The PDK used here is ASAP7 with modified .lib files: the timing, capacitance and power values were changed, while the .lef, .gds and wire RC files are unchanged. All results below are for the modified .lib, and differ from what the original PDK gives.

<file path="config.mk">
export PLATFORM = asap7
export DESIGN_NAME = intensity_accum
export DESIGN_NICKNAME = d
export VERILOG_FILES = /design/src/rtl/avs_pkg.sv /design/src/rtl/mac_lane.sv /design/src/rtl/intensity_accum.sv
export SDC_FILE = /design/constraint.sdc
export NUM_CORES = 2
export LEC_CHECK = 0
export ABC_AREA = 1
export BUFFER_PORTS_ARGS = -buffer_cell BUFx2_ASAP7_75t_R
export CAP_MARGIN = 40
export CORE_MARGIN = 1.2
export CORE_UTILIZATION = 45
export CORNER = TC
export DETAILED_ROUTE_END_ITERATION = 10
export PLACE_DENSITY = 0.62
export RECOVER_POWER = 50
export SYNTH_ARGS = -nofsm -noshare
export SYNTH_HDL_FRONTEND = slang
export SYNTH_SLANG_ARGS = --single-unit
export TC_NLDM_LIB_FILES = /design/modified/asap7sc7p5t_AO_RVT_TT_nldm_211120.lib /design/modified/asap7sc7p5t_INVBUF_RVT_TT_nldm_220122.lib /design/modified/asap7sc7p5t_OA_RVT_TT_nldm_211120.lib /design/modified/asap7sc7p5t_SIMPLE_RVT_TT_nldm_211120.lib /design/modified/asap7sc7p5t_SEQ_RVT_TT_nldm_220123.lib
</file>
<file path="constraint.sdc">
# times in ps, capacitances in fF
create_clock -name clock -period 1350 [get_ports clock]
set_input_delay 135 -clock clock [delete_from_list [all_inputs] [get_ports clock]]
set_output_delay 135 -clock clock [all_outputs]
set_load 10 [all_outputs]
</file>
<file path="src/rtl/avs_pkg.sv">
// Shared definitions for the AVS processing chain: FSM states, default sample
// and window geometry, and the accumulator width derivation.
package avs_pkg;

    typedef enum logic {
        IDLE  = 1'b0,
        ACCUM = 1'b1
    } state_t;

    localparam int WIDTH_DEF  = 16;
    localparam int LEN_DEF    = 128;
    localparam int LOGLEN_DEF = 7;

    // A full window of worst-case products must fit without wrapping.
    function automatic int accw_of(input int width, input int loglen);
        return 2 * width + loglen;
    endfunction

    localparam int ACCW_DEF = accw_of(WIDTH_DEF, LOGLEN_DEF);

endpackage

</file>
<file path="src/rtl/mac_lane.sv">
// One signed multiply-accumulate lane: sum loads a*b on load, adds a*b on acc_en.
// next_sum exposes the running total including the current product.
module mac_lane
    import avs_pkg::*;
#(
    parameter int WIDTH = WIDTH_DEF,
    parameter int ACCW  = ACCW_DEF
) (
    input  logic                    clock,
    input  logic                    reset,
    input  logic                    load,
    input  logic                    acc_en,
    input  logic signed [WIDTH-1:0] a,
    input  logic signed [WIDTH-1:0] b,
    output logic signed [ACCW-1:0]  sum,
    output logic signed [ACCW-1:0]  next_sum
);

    logic signed [2*WIDTH-1:0] prod;
    logic signed [ACCW-1:0]    prod_ext;
    logic signed [ACCW-1:0]    sum_reg;

    assign prod     = a * b;
    assign prod_ext = {{(ACCW-2*WIDTH){prod[2*WIDTH-1]}}, prod};
    assign next_sum = sum_reg + prod_ext;
    assign sum      = sum_reg;

    always_ff @(posedge clock or negedge reset) begin
        if (!reset) begin
            sum_reg <= '0;
        end else if (load) begin
            sum_reg <= prod_ext;
        end else if (acc_en) begin
            sum_reg <= next_sum;
        end
    end

endmodule

</file>
<file path="src/rtl/intensity_accum.sv">
// Windowed active-intensity integrator: sums pressure*vectorx and pressure*vectory
// over LEN samples after a trigger and offers the result on a valid/ready slot.
module intensity_accum
    import avs_pkg::*;
#(
    parameter int WIDTH  = WIDTH_DEF,
    parameter int LEN    = LEN_DEF,
    parameter int LOGLEN = LOGLEN_DEF,
    parameter int ACCW   = accw_of(WIDTH, LOGLEN)
) (
    input  logic                    clock,
    input  logic                    reset,
    input  logic                    enable,
    input  logic signed [WIDTH-1:0] pressure,
    input  logic signed [WIDTH-1:0] vectorx,
    input  logic signed [WIDTH-1:0] vectory,
    input  logic [5:0]              freqbin,
    input  logic                    result_ready,
    output logic signed [ACCW-1:0]  intensx,
    output logic signed [ACCW-1:0]  intensy,
    output logic [5:0]              binout,
    output logic                    result_valid,
    output logic                    busy,
    output logic                    overrun
);

    state_t                  state_reg;
    logic [LOGLEN-1:0]       count_reg;
    logic signed [ACCW-1:0]  intensx_reg;
    logic signed [ACCW-1:0]  intensy_reg;
    logic [5:0]              binout_reg;
    logic                    valid_reg;
    logic                    busy_reg;
    logic                    overrun_reg;

    logic                    load;
    logic                    acc_en;
    logic                    done;
    logic                    slot_free;

    logic signed [WIDTH-1:0] lane_b [2];
    logic signed [ACCW-1:0]  lane_sum_unused [2];
    logic signed [ACCW-1:0]  lane_next [2];

    assign load      = (state_reg == IDLE) && enable;
    assign acc_en    = (state_reg == ACCUM);
    assign done      = acc_en && (count_reg == LOGLEN'(LEN - 1));
    assign slot_free = !valid_reg || result_ready;

    assign lane_b[0] = vectorx;
    assign lane_b[1] = vectory;

    // Lane 0 integrates p*vx, lane 1 integrates p*vy.
    generate
        for (genvar gi = 0; gi < 2; gi++) begin : g_lane
            mac_lane #(
                .WIDTH(WIDTH),
                .ACCW (ACCW)
            ) u_mac (
                .clock   (clock),
                .reset   (reset),
                .load    (load),
                .acc_en  (acc_en),
                .a       (pressure),
                .b       (lane_b[gi]),
                .sum     (lane_sum_unused[gi]),
                .next_sum(lane_next[gi])
            );
        end
    endgenerate

    always_ff @(posedge clock or negedge reset) begin
        if (!reset) begin
            state_reg   <= IDLE;
            count_reg   <= '0;
            intensx_reg <= '0;
            intensy_reg <= '0;
            binout_reg  <= '0;
            valid_reg   <= 1'b0;
            busy_reg    <= 1'b0;
            overrun_reg <= 1'b0;
        end else begin
            case (state_reg)
                IDLE: begin
                    if (enable) begin
                        state_reg <= ACCUM;
                        count_reg <= LOGLEN'(1);
                        busy_reg  <= 1'b1;
                    end
                end
                ACCUM: begin
                    if (done) begin
                        state_reg <= IDLE;
                        count_reg <= '0;
                        busy_reg  <= 1'b0;
                    end else begin
                        count_reg <= count_reg + LOGLEN'(1);
                    end
                end
                default: begin
                    state_reg <= IDLE;
                    count_reg <= '0;
                    busy_reg  <= 1'b0;
                end
            endcase

            // A completing window only lands if the consumer has room; otherwise
            // the held result stays put and the loss is flagged.
            if (done && slot_free) begin
                intensx_reg <= lane_next[0];
                intensy_reg <= lane_next[1];
                binout_reg  <= freqbin;
                valid_reg   <= 1'b1;
            end else if (result_ready) begin
                valid_reg   <= 1'b0;
            end

            if (done && !slot_free) begin
                overrun_reg <= 1'b1;
            end
        end
    end

    assign intensx      = intensx_reg;
    assign intensy      = intensy_reg;
    assign binout       = binout_reg;
    assign result_valid = valid_reg;
    assign busy         = busy_reg;
    assign overrun      = overrun_reg;

endmodule
</file>
<file path="asap7_excerpts/config.mk">
# Excerpt of asap7/config.mk
# A value set with ?= is a default, which the design's own settings replace.
export DONT_USE_CELLS          = *x1p*_ASAP7* *xp*_ASAP7*
export DONT_USE_CELLS          += SDF* ICG*
export IO_PLACER_H             ?= M4
export IO_PLACER_V             ?= M5
export PLACE_DENSITY ?= 0.60
export MIN_ROUTING_LAYER       ?= M2
export MIN_CLK_ROUTING_LAYER   ?= M4
export MAX_ROUTING_LAYER       ?= M7
</file>
<file path="asap7_excerpts/tech.lef">
# Excerpt of asap7/lef/asap7_tech_1x_201209.lef
LAYER M1
  TYPE ROUTING ;
  DIRECTION VERTICAL ;
  PITCH 0.036 ;
  WIDTH 0.018 ;
END M1
LAYER M2
  TYPE ROUTING ;
  DIRECTION HORIZONTAL ;
  WIDTH 0.018 ;
  PITCH 0.045 0.036 ;
END M2
LAYER M3
  TYPE ROUTING ;
  DIRECTION VERTICAL ;
  PITCH 0.036 ;
  WIDTH 0.018 ;
END M3
LAYER M4
  TYPE ROUTING ;
  DIRECTION HORIZONTAL ;
  PITCH 0.048 ;
  WIDTH 0.024 ;
END M4
LAYER M5
  TYPE ROUTING ;
  DIRECTION VERTICAL ;
  PITCH 0.048 ;
  WIDTH 0.024 ;
END M5
LAYER M6
  TYPE ROUTING ;
  DIRECTION HORIZONTAL ;
  PITCH 0.064 ;
  WIDTH 0.032 ;
END M6
LAYER M7
  TYPE ROUTING ;
  DIRECTION VERTICAL ;
  PITCH 0.064 ;
  WIDTH 0.032 ;
  TYPE ROUTING ;
  DIRECTION VERTICAL ;
END M7
# Excerpt of asap7/lef/asap7sc7p5t_28_R_1x_220121a.lef
SITE asap7sc7p5t
  CLASS CORE ;
  SIZE 0.054 BY 0.270 ;
END asap7sc7p5t
</file>
<file path="asap7_excerpts/setRC.tcl">
# Excerpt of asap7/setRC.tcl
# Resistance in kohm and capacitance in fF, per um of wire. Final timing uses extracted values instead.
set_layer_rc -layer M2 -resistance 4.62311E-02 -capacitance 1.84542E-01
set_layer_rc -layer M3 -resistance 3.63251E-02 -capacitance 1.53955E-01
set_layer_rc -layer M4 -resistance 2.03083E-02 -capacitance 1.89434E-01
set_layer_rc -layer M5 -resistance 1.93005E-02 -capacitance 1.71593E-01
set_layer_rc -layer M6 -resistance 1.18619E-02 -capacitance 1.76146E-01
set_layer_rc -layer M7 -resistance 1.25311E-02 -capacitance 1.47030E-01
set_wire_rc -signal -resistance 3.23151E-02 -capacitance 1.73323E-01
set_wire_rc -clock -resistance 5.13971E-02 -capacitance 1.44549E-01
</file>
<file path="asap7_excerpts/modified/cells.lib">
/* modified .lib (not the original values) */
/* Excerpt of the modified library that the flow read. It holds, for a selection of cell families,
   the type with the most total area after synthesis. Some cells of the worst setup path after
   layout are included. Delay tables are given for some arcs of that path, cut to the rows and
   columns near its slews and loads. Where several tables fit an arc's edges, the slowest sets its
   delay; tables that set no delay on this path are left out. Further tables are examples, with
   their first few index points only. All files have the units and conditions of the first. Other
   cells, attributes and tables are omitted. */
/* /design/modified/asap7sc7p5t_AO_RVT_TT_nldm_211120.lib (modified) */
library (asap7sc7p5t_AO_RVT_TT_nldm_211120) {
  delay_model : table_lookup;
  capacitive_load_unit (1,ff);
  leakage_power_unit : "1pW";
  time_unit : "1ps";
  voltage_unit : "1V";
  input_threshold_pct_fall : 50;
  input_threshold_pct_rise : 50;
  nom_voltage : 0.7;
  output_threshold_pct_fall : 50;
  output_threshold_pct_rise : 50;
  slew_lower_threshold_pct_fall : 10;
  slew_lower_threshold_pct_rise : 10;
  slew_upper_threshold_pct_fall : 90;
  slew_upper_threshold_pct_rise : 90;
  lu_table_template (delay_template_7x7_x1) {
    variable_1 : input_net_transition;
    variable_2 : total_output_net_capacitance;
  }
  cell (AO21x1_ASAP7_75t_R) {
    area : 0.08748;
    leakage_power () {
      value : 106.773;
    }
    pin (Y) {
      direction : output;
      function : "(A1 * A2) + (B)";
      timing () {
        related_pin : "A1";
        timing_sense : positive_unate;
        timing_type : combinational;
        cell_rise (delay_template_7x7_x1) {
          index_1 ("5, 10");
          index_2 ("0.72, 1.44, 2.88");
          values ( \
            "16.6602, 19.9302, 25.8721", \
            "17.7672, 21.0356, 26.9721" \
          );
        }
      }
    }
    pin (A1) {
      direction : input;
      capacitance : 0.756194;
    }
    pin (A2) {
      direction : input;
      capacitance : 0.775227;
    }
    pin (B) {
      direction : input;
      capacitance : 0.776202;
    }
  }
}
/* /design/modified/asap7sc7p5t_INVBUF_RVT_TT_nldm_220122.lib (modified) */
library (asap7sc7p5t_INVBUF_RVT_TT_nldm_211120) {
  lu_table_template (delay_template_7x7_x1) {
    variable_1 : input_net_transition;
    variable_2 : total_output_net_capacitance;
  }
  cell (BUFx2_ASAP7_75t_R) {
    area : 0.0729;
    leakage_power () {
      value : 66.8487;
    }
    pin (Y) {
      direction : output;
      function : "A";
      timing () {
        related_pin : "A";
        timing_sense : positive_unate;
        timing_type : combinational;
        cell_rise (delay_template_7x7_x1) {
          index_1 ("5, 10");
          index_2 ("11.52, 23.04, 46.08, 92.16");
          values ( \
            "31.6379, 50.6075, 88.4581, 164.079", \
            "33.1074, 52.0561, 89.9114, 165.532" \
          );
        }
      }
    }
    pin (A) {
      direction : input;
      capacitance : 0.496879;
    }
  }
  cell (INVx1_ASAP7_75t_R) {
    area : 0.04374;
    leakage_power () {
      value : 27.6258;
    }
    pin (Y) {
      direction : output;
      function : "!A";
      timing () {
        related_pin : "A";
        timing_sense : negative_unate;
        timing_type : combinational;
        cell_rise (delay_template_7x7_x1) {
          index_1 ("5, 10, 20, 40, 80, 160");
          index_2 ("1.44, 2.88, 5.76");
          values ( \
            "7.77459, 12.3046, 21.3107", \
            "9.17656, 13.6772, 22.703", \
            "12.0622, 16.72, 25.6414", \
            "16.3519, 22.3065, 31.5699", \
            "22.2174, 30.6052, 42.9125", \
            "30.2607, 41.9182, 59.0689" \
          );
        }
      }
    }
    pin (A) {
      direction : input;
      capacitance : 0.650924;
    }
  }
}
/* /design/modified/asap7sc7p5t_OA_RVT_TT_nldm_211120.lib (modified) */
library (asap7sc7p5t_OA_RVT_TT_nldm_211120) {
  lu_table_template (delay_template_7x7_x1) {
    variable_1 : input_net_transition;
    variable_2 : total_output_net_capacitance;
  }
  cell (OAI21x1_ASAP7_75t_R) {
    area : 0.11664;
    leakage_power () {
      value : 84.051;
    }
    pin (Y) {
      direction : output;
      function : "(!A1 * !A2) + (!B)";
      timing () {
        related_pin : "A1";
        timing_sense : negative_unate;
        timing_type : combinational;
        cell_rise (delay_template_7x7_x1) {
          index_1 ("10, 20, 40");
          index_2 ("2.88, 5.76");
          values ( \
            "17.1515, 26.519", \
            "19.9368, 29.292", \
            "25.4453, 35.0301" \
          );
        }
      }
    }
    pin (A1) {
      direction : input;
      capacitance : 1.3905;
    }
    pin (A2) {
      direction : input;
      capacitance : 1.19062;
    }
    pin (B) {
      direction : input;
      capacitance : 1.56336;
    }
  }
}
/* /design/modified/asap7sc7p5t_SIMPLE_RVT_TT_nldm_211120.lib (modified) */
library (asap7sc7p5t_SIMPLE_RVT_TT_nldm_211120) {
  lu_table_template (delay_template_7x7_x1) {
    variable_1 : input_net_transition;
    variable_2 : total_output_net_capacitance;
  }
  power_lut_template (power_template_7x7_x1) {
    variable_1 : input_transition_time;
    variable_2 : total_output_net_capacitance;
  }
  cell (AND2x2_ASAP7_75t_R) {
    area : 0.08748;
    leakage_power () {
      value : 86.8759;
    }
    pin (Y) {
      direction : output;
      function : "(A * B)";
      internal_power () {
        related_pin : "B";
        rise_power (power_template_7x7_x1) {
          index_1 ("5, 10");
          index_2 ("1.44, 2.88");
          values ( \
            "0.148832, 0.15557", \
            "0.145958, 0.152622" \
          );
        }
      }
    }
    pin (A) {
      direction : input;
      capacitance : 0.439827;
    }
    pin (B) {
      direction : input;
      capacitance : 0.478953;
    }
  }
  cell (AND3x1_ASAP7_75t_R) {
    area : 0.08748;
    pin (Y) {
      direction : output;
      function : "(A * B * C)";
      timing () {
        related_pin : "C";
        timing_sense : positive_unate;
        timing_type : combinational;
        cell_rise (delay_template_7x7_x1) {
          index_1 ("5, 10, 20, 40");
          index_2 ("1.44, 2.88");
          values ( \
            "18.1237, 22.4581", \
            "18.7779, 23.1068", \
            "19.9448, 24.2632", \
            "21.9504, 26.3337" \
          );
        }
      }
    }
    pin (A) {
      direction : input;
      capacitance : 0.536677;
    }
    pin (B) {
      direction : input;
      capacitance : 0.503244;
    }
    pin (C) {
      direction : input;
      capacitance : 0.502584;
    }
  }
  cell (FAx1_ASAP7_75t_R) {
    area : 0.20412;
    leakage_power () {
      value : 123.07;
    }
    pin (CON) {
      direction : output;
      function : "(!A * !B) + (!A * !CI) + (!B * !CI)";
      internal_power () {
        related_pin : "CI";
        when : "(!A * B)";
        rise_power (power_template_7x7_x1) {
          index_1 ("5, 10, 20");
          index_2 ("0.72, 1.44, 2.88");
          values ( \
            "0.18538, 0.1861, 0.186782", \
            "0.184069, 0.184702, 0.185541", \
            "0.180067, 0.181989, 0.183178" \
          );
        }
      }
    }
    pin (SN) {
      direction : output;
      function : "(A * B * !CI) + (A * !B * CI) + (!A * B * CI) + (!A * !B * !CI)";
      timing () {
        related_pin : "CON";
        timing_sense : negative_unate;
        timing_type : combinational_fall;
        when : "(A * B * !CI)";
        cell_fall (delay_template_7x7_x1) {
          index_1 ("40, 80");
          index_2 ("0.72, 1.44");
          values ( \
            "17.5551, 22.2476", \
            "22.8684, 29.3264" \
          );
        }
      }
    }
    pin (A) {
      direction : input;
      capacitance : 2.17408;
    }
    pin (B) {
      direction : input;
      capacitance : 2.37608;
    }
    pin (CI) {
      direction : input;
      capacitance : 1.77841;
    }
  }
  cell (NAND2x1_ASAP7_75t_R) {
    area : 0.08748;
    leakage_power () {
      value : 67.5143;
    }
    pin (Y) {
      direction : output;
      function : "(!A) + (!B)";
      timing () {
        related_pin : "A";
        timing_sense : negative_unate;
        timing_type : combinational;
        cell_fall (delay_template_7x7_x1) {
          index_1 ("5, 10, 20, 40, 80, 160");
          index_2 ("1.44, 2.88");
          values ( \
            "8.81875, 12.6314", \
            "10.0654, 13.8994", \
            "12.0896, 16.1807", \
            "15.0044, 19.7865", \
            "18.8719, 24.992", \
            "23.0805, 31.6665" \
          );
        }
      }
    }
    pin (A) {
      direction : input;
      capacitance : 0.881263;
    }
    pin (B) {
      direction : input;
      capacitance : 0.881395;
    }
  }
  cell (NOR2x1_ASAP7_75t_R) {
    area : 0.08748;
    leakage_power () {
      value : 39.3901;
    }
    pin (Y) {
      direction : output;
      function : "(!A * !B)";
      timing () {
        related_pin : "B";
        timing_sense : negative_unate;
        timing_type : combinational;
        cell_fall (delay_template_7x7_x1) {
          index_1 ("10, 20, 40");
          index_2 ("1.44, 2.88");
          values ( \
            "8.77169, 12.498", \
            "11.2739, 15.0989", \
            "14.8765, 19.9153" \
          );
        }
      }
    }
    pin (A) {
      direction : input;
      capacitance : 1.24169;
    }
    pin (B) {
      direction : input;
      capacitance : 1.2613;
    }
  }
  cell (OR3x1_ASAP7_75t_R) {
    area : 0.08748;
    leakage_power () {
      value : 58.284;
    }
    pin (Y) {
      direction : output;
      function : "(A) + (B) + (C)";
      timing () {
        related_pin : "A";
        timing_sense : positive_unate;
        timing_type : combinational;
        cell_rise (delay_template_7x7_x1) {
          index_1 ("5, 10");
          index_2 ("0.72, 1.44");
          values ( \
            "13.1717, 16.2013", \
            "14.8306, 17.8546" \
          );
        }
      }
    }
    pin (A) {
      direction : input;
      capacitance : 0.603339;
    }
    pin (B) {
      direction : input;
      capacitance : 0.564123;
    }
    pin (C) {
      direction : input;
      capacitance : 0.564415;
    }
  }
  cell (TIEHIx1_ASAP7_75t_R) {
    area : 0.04374;
    leakage_power () {
      value : 0.622551;
    }
    pin (H) {
      direction : output;
      function : "1";
    }
  }
  cell (XOR2x2_ASAP7_75t_R) {
    area : 0.16038;
    leakage_power () {
      value : 203.401;
    }
    pin (Y) {
      direction : output;
      function : "(A * !B) + (!A * B)";
      timing () {
        related_pin : "A";
        timing_sense : negative_unate;
        timing_type : combinational;
        when : "B";
        cell_rise (delay_template_7x7_x1) {
          index_1 ("10, 20, 40, 80, 160");
          index_2 ("1.44, 2.88, 5.76, 11.52, 23.04");
          values ( \
            "42.9236, 47.7558, 56.0381, 71.1302, 100.351", \
            "47.0587, 51.8394, 60.1074, 75.2442, 104.479", \
            "53.6391, 58.4675, 66.7417, 81.851, 111.066", \
            "63.1403, 67.9435, 76.2028, 91.2943, 120.531", \
            "76.8119, 81.6346, 89.9138, 105.022, 134.314" \
          );
        }
      }
    }
    pin (A) {
      direction : input;
      capacitance : 0.84717;
    }
    pin (B) {
      direction : input;
      capacitance : 0.894269;
    }
  }
}
/* /design/modified/asap7sc7p5t_SEQ_RVT_TT_nldm_220123.lib (modified) */
library (asap7sc7p5t_SEQ_RVT_TT_nldm_220123) {
  lu_table_template (delay_template_7x7) {
    variable_1 : input_net_transition;
    variable_2 : total_output_net_capacitance;
  }
  power_lut_template (passive_power_template_7x1) {
    variable_1 : input_transition_time;
  }
  cell (DFFASRHQNx1_ASAP7_75t_R) {
    area : 0.37908;
    leakage_power () {
      value : 124.079;
    }
    pin (QN) {
      direction : output;
      function : "IQN";
      timing () {
        related_pin : "CLK";
        timing_sense : non_unate;
        timing_type : rising_edge;
        cell_rise (delay_template_7x7) {
          index_1 ("5, 10");
          index_2 ("0.72, 1.44, 2.88");
          values ( \
            "49.7474, 54.7784, 63.0516", \
            "51.4204, 56.4497, 64.7285" \
          );
        }
      }
    }
    pin (CLK) {
      direction : input;
      capacitance : 0.439754;
      internal_power () {
        when : "(!D * !RESETN * !SETN * !QN)";
        rise_power (passive_power_template_7x1) {
          index_1 ("5, 10, 20");
          values ( \
            "0.224292, 0.221851, 0.217752" \
          );
        }
      }
    }
    pin (D) {
      direction : input;
      capacitance : 0.533595;
    }
    pin (RESETN) {
      direction : input;
      capacitance : 0.7028;
    }
    pin (SETN) {
      direction : input;
      capacitance : 1.02548;
    }
    ff (IQN,IQNN) {
      clear : "!SETN";
      clocked_on : "CLK";
      next_state : "!D";
      preset : "!RESETN";
    }
  }
}
</file>
(results with the modified .lib)
### Cells and area after synthesis, for the excerpt's cell types

Instances and area:

| cell | number | total area (um2) |
|---|---|---|
| FAx1 | 466 | 95.120 |
| AND2x2 | 761 | 66.572 |
| DFFASRHQNx1 | 173 | 65.581 |
| INVx1 | 1178 | 51.526 |
| XOR2x2 | 215 | 34.482 |
| NOR2x1 | 383 | 33.505 |
| OAI21x1 | 266 | 31.026 |
| AND3x1 | 218 | 19.071 |
| NAND2x1 | 210 | 18.371 |
| AO21x1 | 177 | 15.484 |
| BUFx2 | 151 | 11.008 |
| OR3x1 | 14 | 1.225 |
| TIEHIx1 | 1 | 0.044 |
| other types (29) | 406 | 52.911 |
| all cells | 4619 | 495.924 |

### Worst setup path after layout, arc by arc

Loads are pin plus wire capacitance. Wire resistance can move a delay away from a plain table lookup.

| launch | value |
|---|---|
| path type | input port to flip-flop |
| input arrival | 135.0 ps |

Arcs:

| cell | timing arc | edge in and out | input wire delay (ps) | input slew (ps) | fanout | load (fF) | cell delay (ps) | arrival at the output (ps) |
|---|---|---|---|---|---|---|---|---|
| BUFx2 | A to Y | rise to rise | 0.1 | 0.4 | 34 | 25.91 | 46.1 | 181.2 |
| NAND2x1 | A to Y | rise to fall | 9.9 | 111.6 | 3 | 2.67 | 26.5 | 217.6 |
| XOR2x2 | A to Y | fall to rise | 0.3 | 31.1 | 2 | 1.68 | 51.5 | 269.4 |
| XNOR2x2 | B to Y | rise to fall | 0.1 | 17.9 | 10 | 8.78 | 66.3 | 335.8 |
| XOR2x2 | A to Y | fall to rise | 1.2 | 48.8 | 8 | 17.43 | 98.1 | 435.1 |
| INVx1 | A to Y | rise to fall | 1.3 | 108.6 | 1 | 2.42 | 26.6 | 462.9 |
| FAx1 | B to SN | fall to fall | 0.1 | 31.7 | 4 | 4.20 | 103.8 | 566.9 |
| INVx1 | A to Y | fall to rise | 0.6 | 120.5 | 4 | 5.65 | 50.2 | 617.7 |
| FAx1 | CI to SN | rise to fall | 0.6 | 61.1 | 1 | 2.24 | 78.9 | 697.2 |
| FAx1 | A to CON | fall to rise | 0.2 | 68.4 | 1 | 2.29 | 46.7 | 744.0 |
| FAx1 | CON to SN | rise to fall | 0.0 | 62.6 | 1 | 0.72 | 20.6 | 764.6 |
| INVx1 | A to Y | fall to rise | 0.0 | 33.9 | 1 | 2.21 | 18.0 | 782.6 |
| (+9 left out) | - | - | - | - | - | - | - | - |
| NOR2x1 | B to Y | rise to fall | 0.1 | 31.0 | 2 | 2.87 | 17.4 | 1013.8 |
| AND2x2 | B to Y | fall to fall | 0.6 | 20.7 | 2 | 1.53 | 16.6 | 1030.9 |
| INVx1 | A to Y | fall to rise | 0.1 | 6.9 | 2 | 1.72 | 9.2 | 1040.2 |
| AND2x2 | B to Y | rise to rise | 0.0 | 14.2 | 4 | 3.86 | 18.7 | 1059.0 |
| AND3x1 | C to Y | rise to rise | 0.3 | 15.2 | 3 | 2.62 | 22.7 | 1081.9 |
| INVx1 | A to Y | rise to fall | 0.6 | 20.2 | 1 | 1.42 | 10.5 | 1093.0 |
| OAI21x1 | A1 to Y | fall to rise | 0.1 | 11.5 | 3 | 3.93 | 20.9 | 1113.9 |
| NOR3x1 | C to Y | rise to fall | 0.4 | 36.3 | 2 | 1.45 | 18.8 | 1133.1 |
| AND2x2 | A to Y | fall to fall | 0.1 | 18.8 | 1 | 1.27 | 16.5 | 1149.6 |
| OAI21x1 | A2 to Y | fall to rise | 0.1 | 6.3 | 1 | 1.00 | 9.9 | 1159.6 |
| NAND2x1 | A to Y | rise to fall | 0.1 | 16.5 | 2 | 2.55 | 14.4 | 1174.0 |
| OAI21x1 | A2 to Y | fall to rise | 0.2 | 19.8 | 1 | 0.64 | 11.6 | 1185.8 |

| at the end point | value |
|---|---|
| arrival | 1185.8 ps |
| data required time | 1385.5 ps |
| setup slack | 199.7 ps |

(results with the modified .lib)
==> results_dict.tcl <==
set metrics [dict create \
    wl_um 9940 \
    place_inst 5077 \
    clk_pin_slew_ps 12 \
    regToRegSetupSlack_ps 779 \
    cpPeakStageDelay_ps 104 \
    final_cells 5108 \
    grt_use_total_pct 9.67 \
    ant_nets 0 \
    dieArea_mm2 0.00127 \
    r2r_cells 24 \
    post_drt_wl_per_cell_um 1.95 \
    avgViaCountPerCell 6.71 \
    cap_violations 0 \
    drive_gt1_share_pct 27.9 \
    insertedDiodeCount 0 \
    rows 122 \
    critical_path_arrival_ps 1186 \
    initial_core_util_pct 45.5 \
    dpl.hpwl_um 8160 \
    fin_crit_sh_pct 85.2 \
    end_kind "register" \
    hold_depth 1 \
    pin_count 145 \
    async_reset_ff_share_pct 100 \
    cts_max_path_buffers 2 \
    multi_input_area_um2 364 \
    drcViolationCount 0 \
    m2_usage_pct 26.2 \
    synth_comb_area_leader "simple AND/OR/NAND/NOR gates" \
    violations "max-slew violations" \
    cts_tree "built" \
    min_to "g_lane[0].u_mac.sum[1]" \
    critPathSlowestCell "FAx1" \
    avgSynthCellArea_um2 0.107 \
    grt_remaining_overflow 0 \
    synth_ff_type "DFFASRHQNx1" \
    die_h_um 35.6 \
    min_path_type "register to register" \
    setup_violations 0 \
    synth_compound_area_share_pct 14.0 \
    cts_resized 0 \
    synth_cells 4619 \
    syn_to_final_growth_pct 4.38 \
    final_nets 5314 \
    grtUsagem4_pct 1.71 \
    synthAdderAreaFrac_pct 19.7 \
    firstDrtPassIters 4 \
    path_max_fanout 34 \
    cts_made_buffers 17 \
    path_common_cell "INVx1" \
    r2r-end "intensx[30]" \
    use_m3_pct 18.0 \
    fin_skew_ps 11.8 \
    grt_first_pass_wirelength_um 16200 \
    drt_iter0_drc 817 \
    register_area_um2 65.6 \
    largest_register_ffs 78 \
    critical_path_class "input pin to register" \
    setup_tns_ps 0 \
    nFillCells 6177 \
    synth-simple-area-share_pct 31.3 \
    hp-start "g_lane[0].u_mac.sum[1]" \
    min_period_ps 1150 \
    slew_viol_final 98 \
    dieWidth_um 35.6 \
    vias 34300 \
    ys_ff_latch 173 \
    grt_max_degree 98 \
    final_common_cell "INVx1" \
    clk_latency_ps 72 \
    gp_congestion 0.588 \
    htree_levels 4 \
    r2r-start "g_lane[0].u_mac.sum[0]" \
    rsz0062_at_grt "false" \
    yosysWarnings 1 \
    post_cts.repair.setup_buffers 0 \
    worst_slew_pin_slew_ps 412 \
    max_freq_ghz 0.869 \
    clockRootBuffer "BUFx8" \
    final_cell_mix "1177 x INVx1, 761 x AND2x2, 466 x FAx1" \
    outcome "complete, but fails checks" \
    ys_seq_area_share_pct 13.2 \
    hold_violations 0 \
    grt_busiest_layer "M2" \
    grt_pass1_vias 31800 \
    core_mm2 0.00109 \
    slew_headroom_pct -28.7 \
    io_buffer_count 144 \
    synth_area_um2 496 \
    ctsHoldBuffers 0 \
    crit_path_start_kind "input pin" \
    ys_types 42 \
    cts.sinks 173 \
    cp.required_ps 1386 \
    synth_xor_area_share_pct 8.46 \
]
critical path, delay by kind of cell:
kind,cells,cell delay (ps)
xor gates and xnor gates,3,216
adders and majority gates,4,312
and+or+nand+nor,11,211
AOI/OAI and AO/OA,7,126
buffers and inverters,7,168
worst max-delay path by stage:
stage	start	endpoint	slack (ps)	cells after the start
floorplan	pressure[15]	g_lane[0].u_mac.sum[35]	226	33
global placement	pressure[15]	g_lane[0].u_mac.sum[35]	151	32
detailed placement	pressure[15]	g_lane[0].u_mac.sum[35]	136	32
CTS	pressure[15]	intensx[35]	207	32
global route	pressure[15]	g_lane[0].u_mac.sum[35]	143	32
finish	pressure[15]	g_lane[0].u_mac.sum[35]	200	32
final cells by class:
| class | count | share of cell area, % |
|---|---|---|
| Sequential cell | 173 | 12.7 |
| Timing Repair Buffer | 157 | 2.25 |
| Tap cell | 306 | 1.72 |
| Tie cell | 173 | 1.46 |
| Clock inverter | 8 | 0.141 |
| Multi-Input combinational cell | 3080 | 70.3 |
| Inverter | 1188 | 10.1 |
| Clock buffer | 23 | 1.34 |
per-stage QoR:
step           util, %  worst slack (ps)  hold WS, ps  instance area, um2
3_5_place_dp      46.8               136         55.2                 510
6_report          47.5               200         54.9                 518
2_1_floorplan        -               226         53.5                 503
5_1_grt           47.5               143         56.3                 518
3_3_place_gp      46.8               151         54.6                 510
4_1_cts           47.5               207         55.1                 518
routing by layer:
layer | routed length [um] | share of wire [%]
M7 | 0 | 0
M4 | 864 | 8.7
M5 | 188 | 1.9
M3 | 4510 | 45
M2 | 4370 | 44
M6 | 0 | 0
synth_stat cells, types with 2 or more instances:
master,number,area (um2)
BUFx3,11,0.962
OA21x2,55,5.61
AOI211x1,4,0.700
AND2x2,761,66.6
AO32x1,15,1.75
FAx1,466,95.1
OR2x2,12,1.05
AOI221x1,3,0.612
BUFx5,2,0.233
OR3x1,14,1.22
BUFx6f,11,1.60
XNOR2x2,38,6.09
BUFx2,151,11.0
AND4x1,17,1.74
INVx2,8,0.467
AOI21x1,56,6.53
INVx3,2,0.146
XNOR2x1,4,0.700
AND3x2,6,0.612
AO21x1,177,15.5
NAND3x1,47,7.54
AND2x4,14,2.04
INVx1,1178,51.5
AOI22x1,8,1.17
NOR2x1,383,33.5
NAND2x2,8,1.17
BUFx4f,2,0.233
AO221x1,40,5.83
XOR2x2,215,34.5
MAJx2,19,2.49
NOR2x2,8,1.17
OAI22x1,2,0.292
AND3x1,218,19.1
NAND2x1,210,18.4
OAI21x1,266,31.0
XOR2x1,4,0.700
DFFASRHQNx1,173,65.6
NOR3x1,7,1.12
kinds of logic (layout without fill, tap and decap cells):
| group | count (synthesis) | count (layout) |
|---|---|---|
| adders and majority gates | 485 | 485 |
| DFF | 173 | 173 |
| buffers and inverters | 1365 | 1376 |
| other | 1 | 173 |
| AOI/OAI and AO/OA | 628 | 628 |
| and+or+nand+nor | 1706 | 1706 |
| xor gates and xnor gates | 261 | 261 |
Power is left out: the tool's default activity adds up to more than one toggle a clock period on the data nets, which glitch-free logic cannot reach.
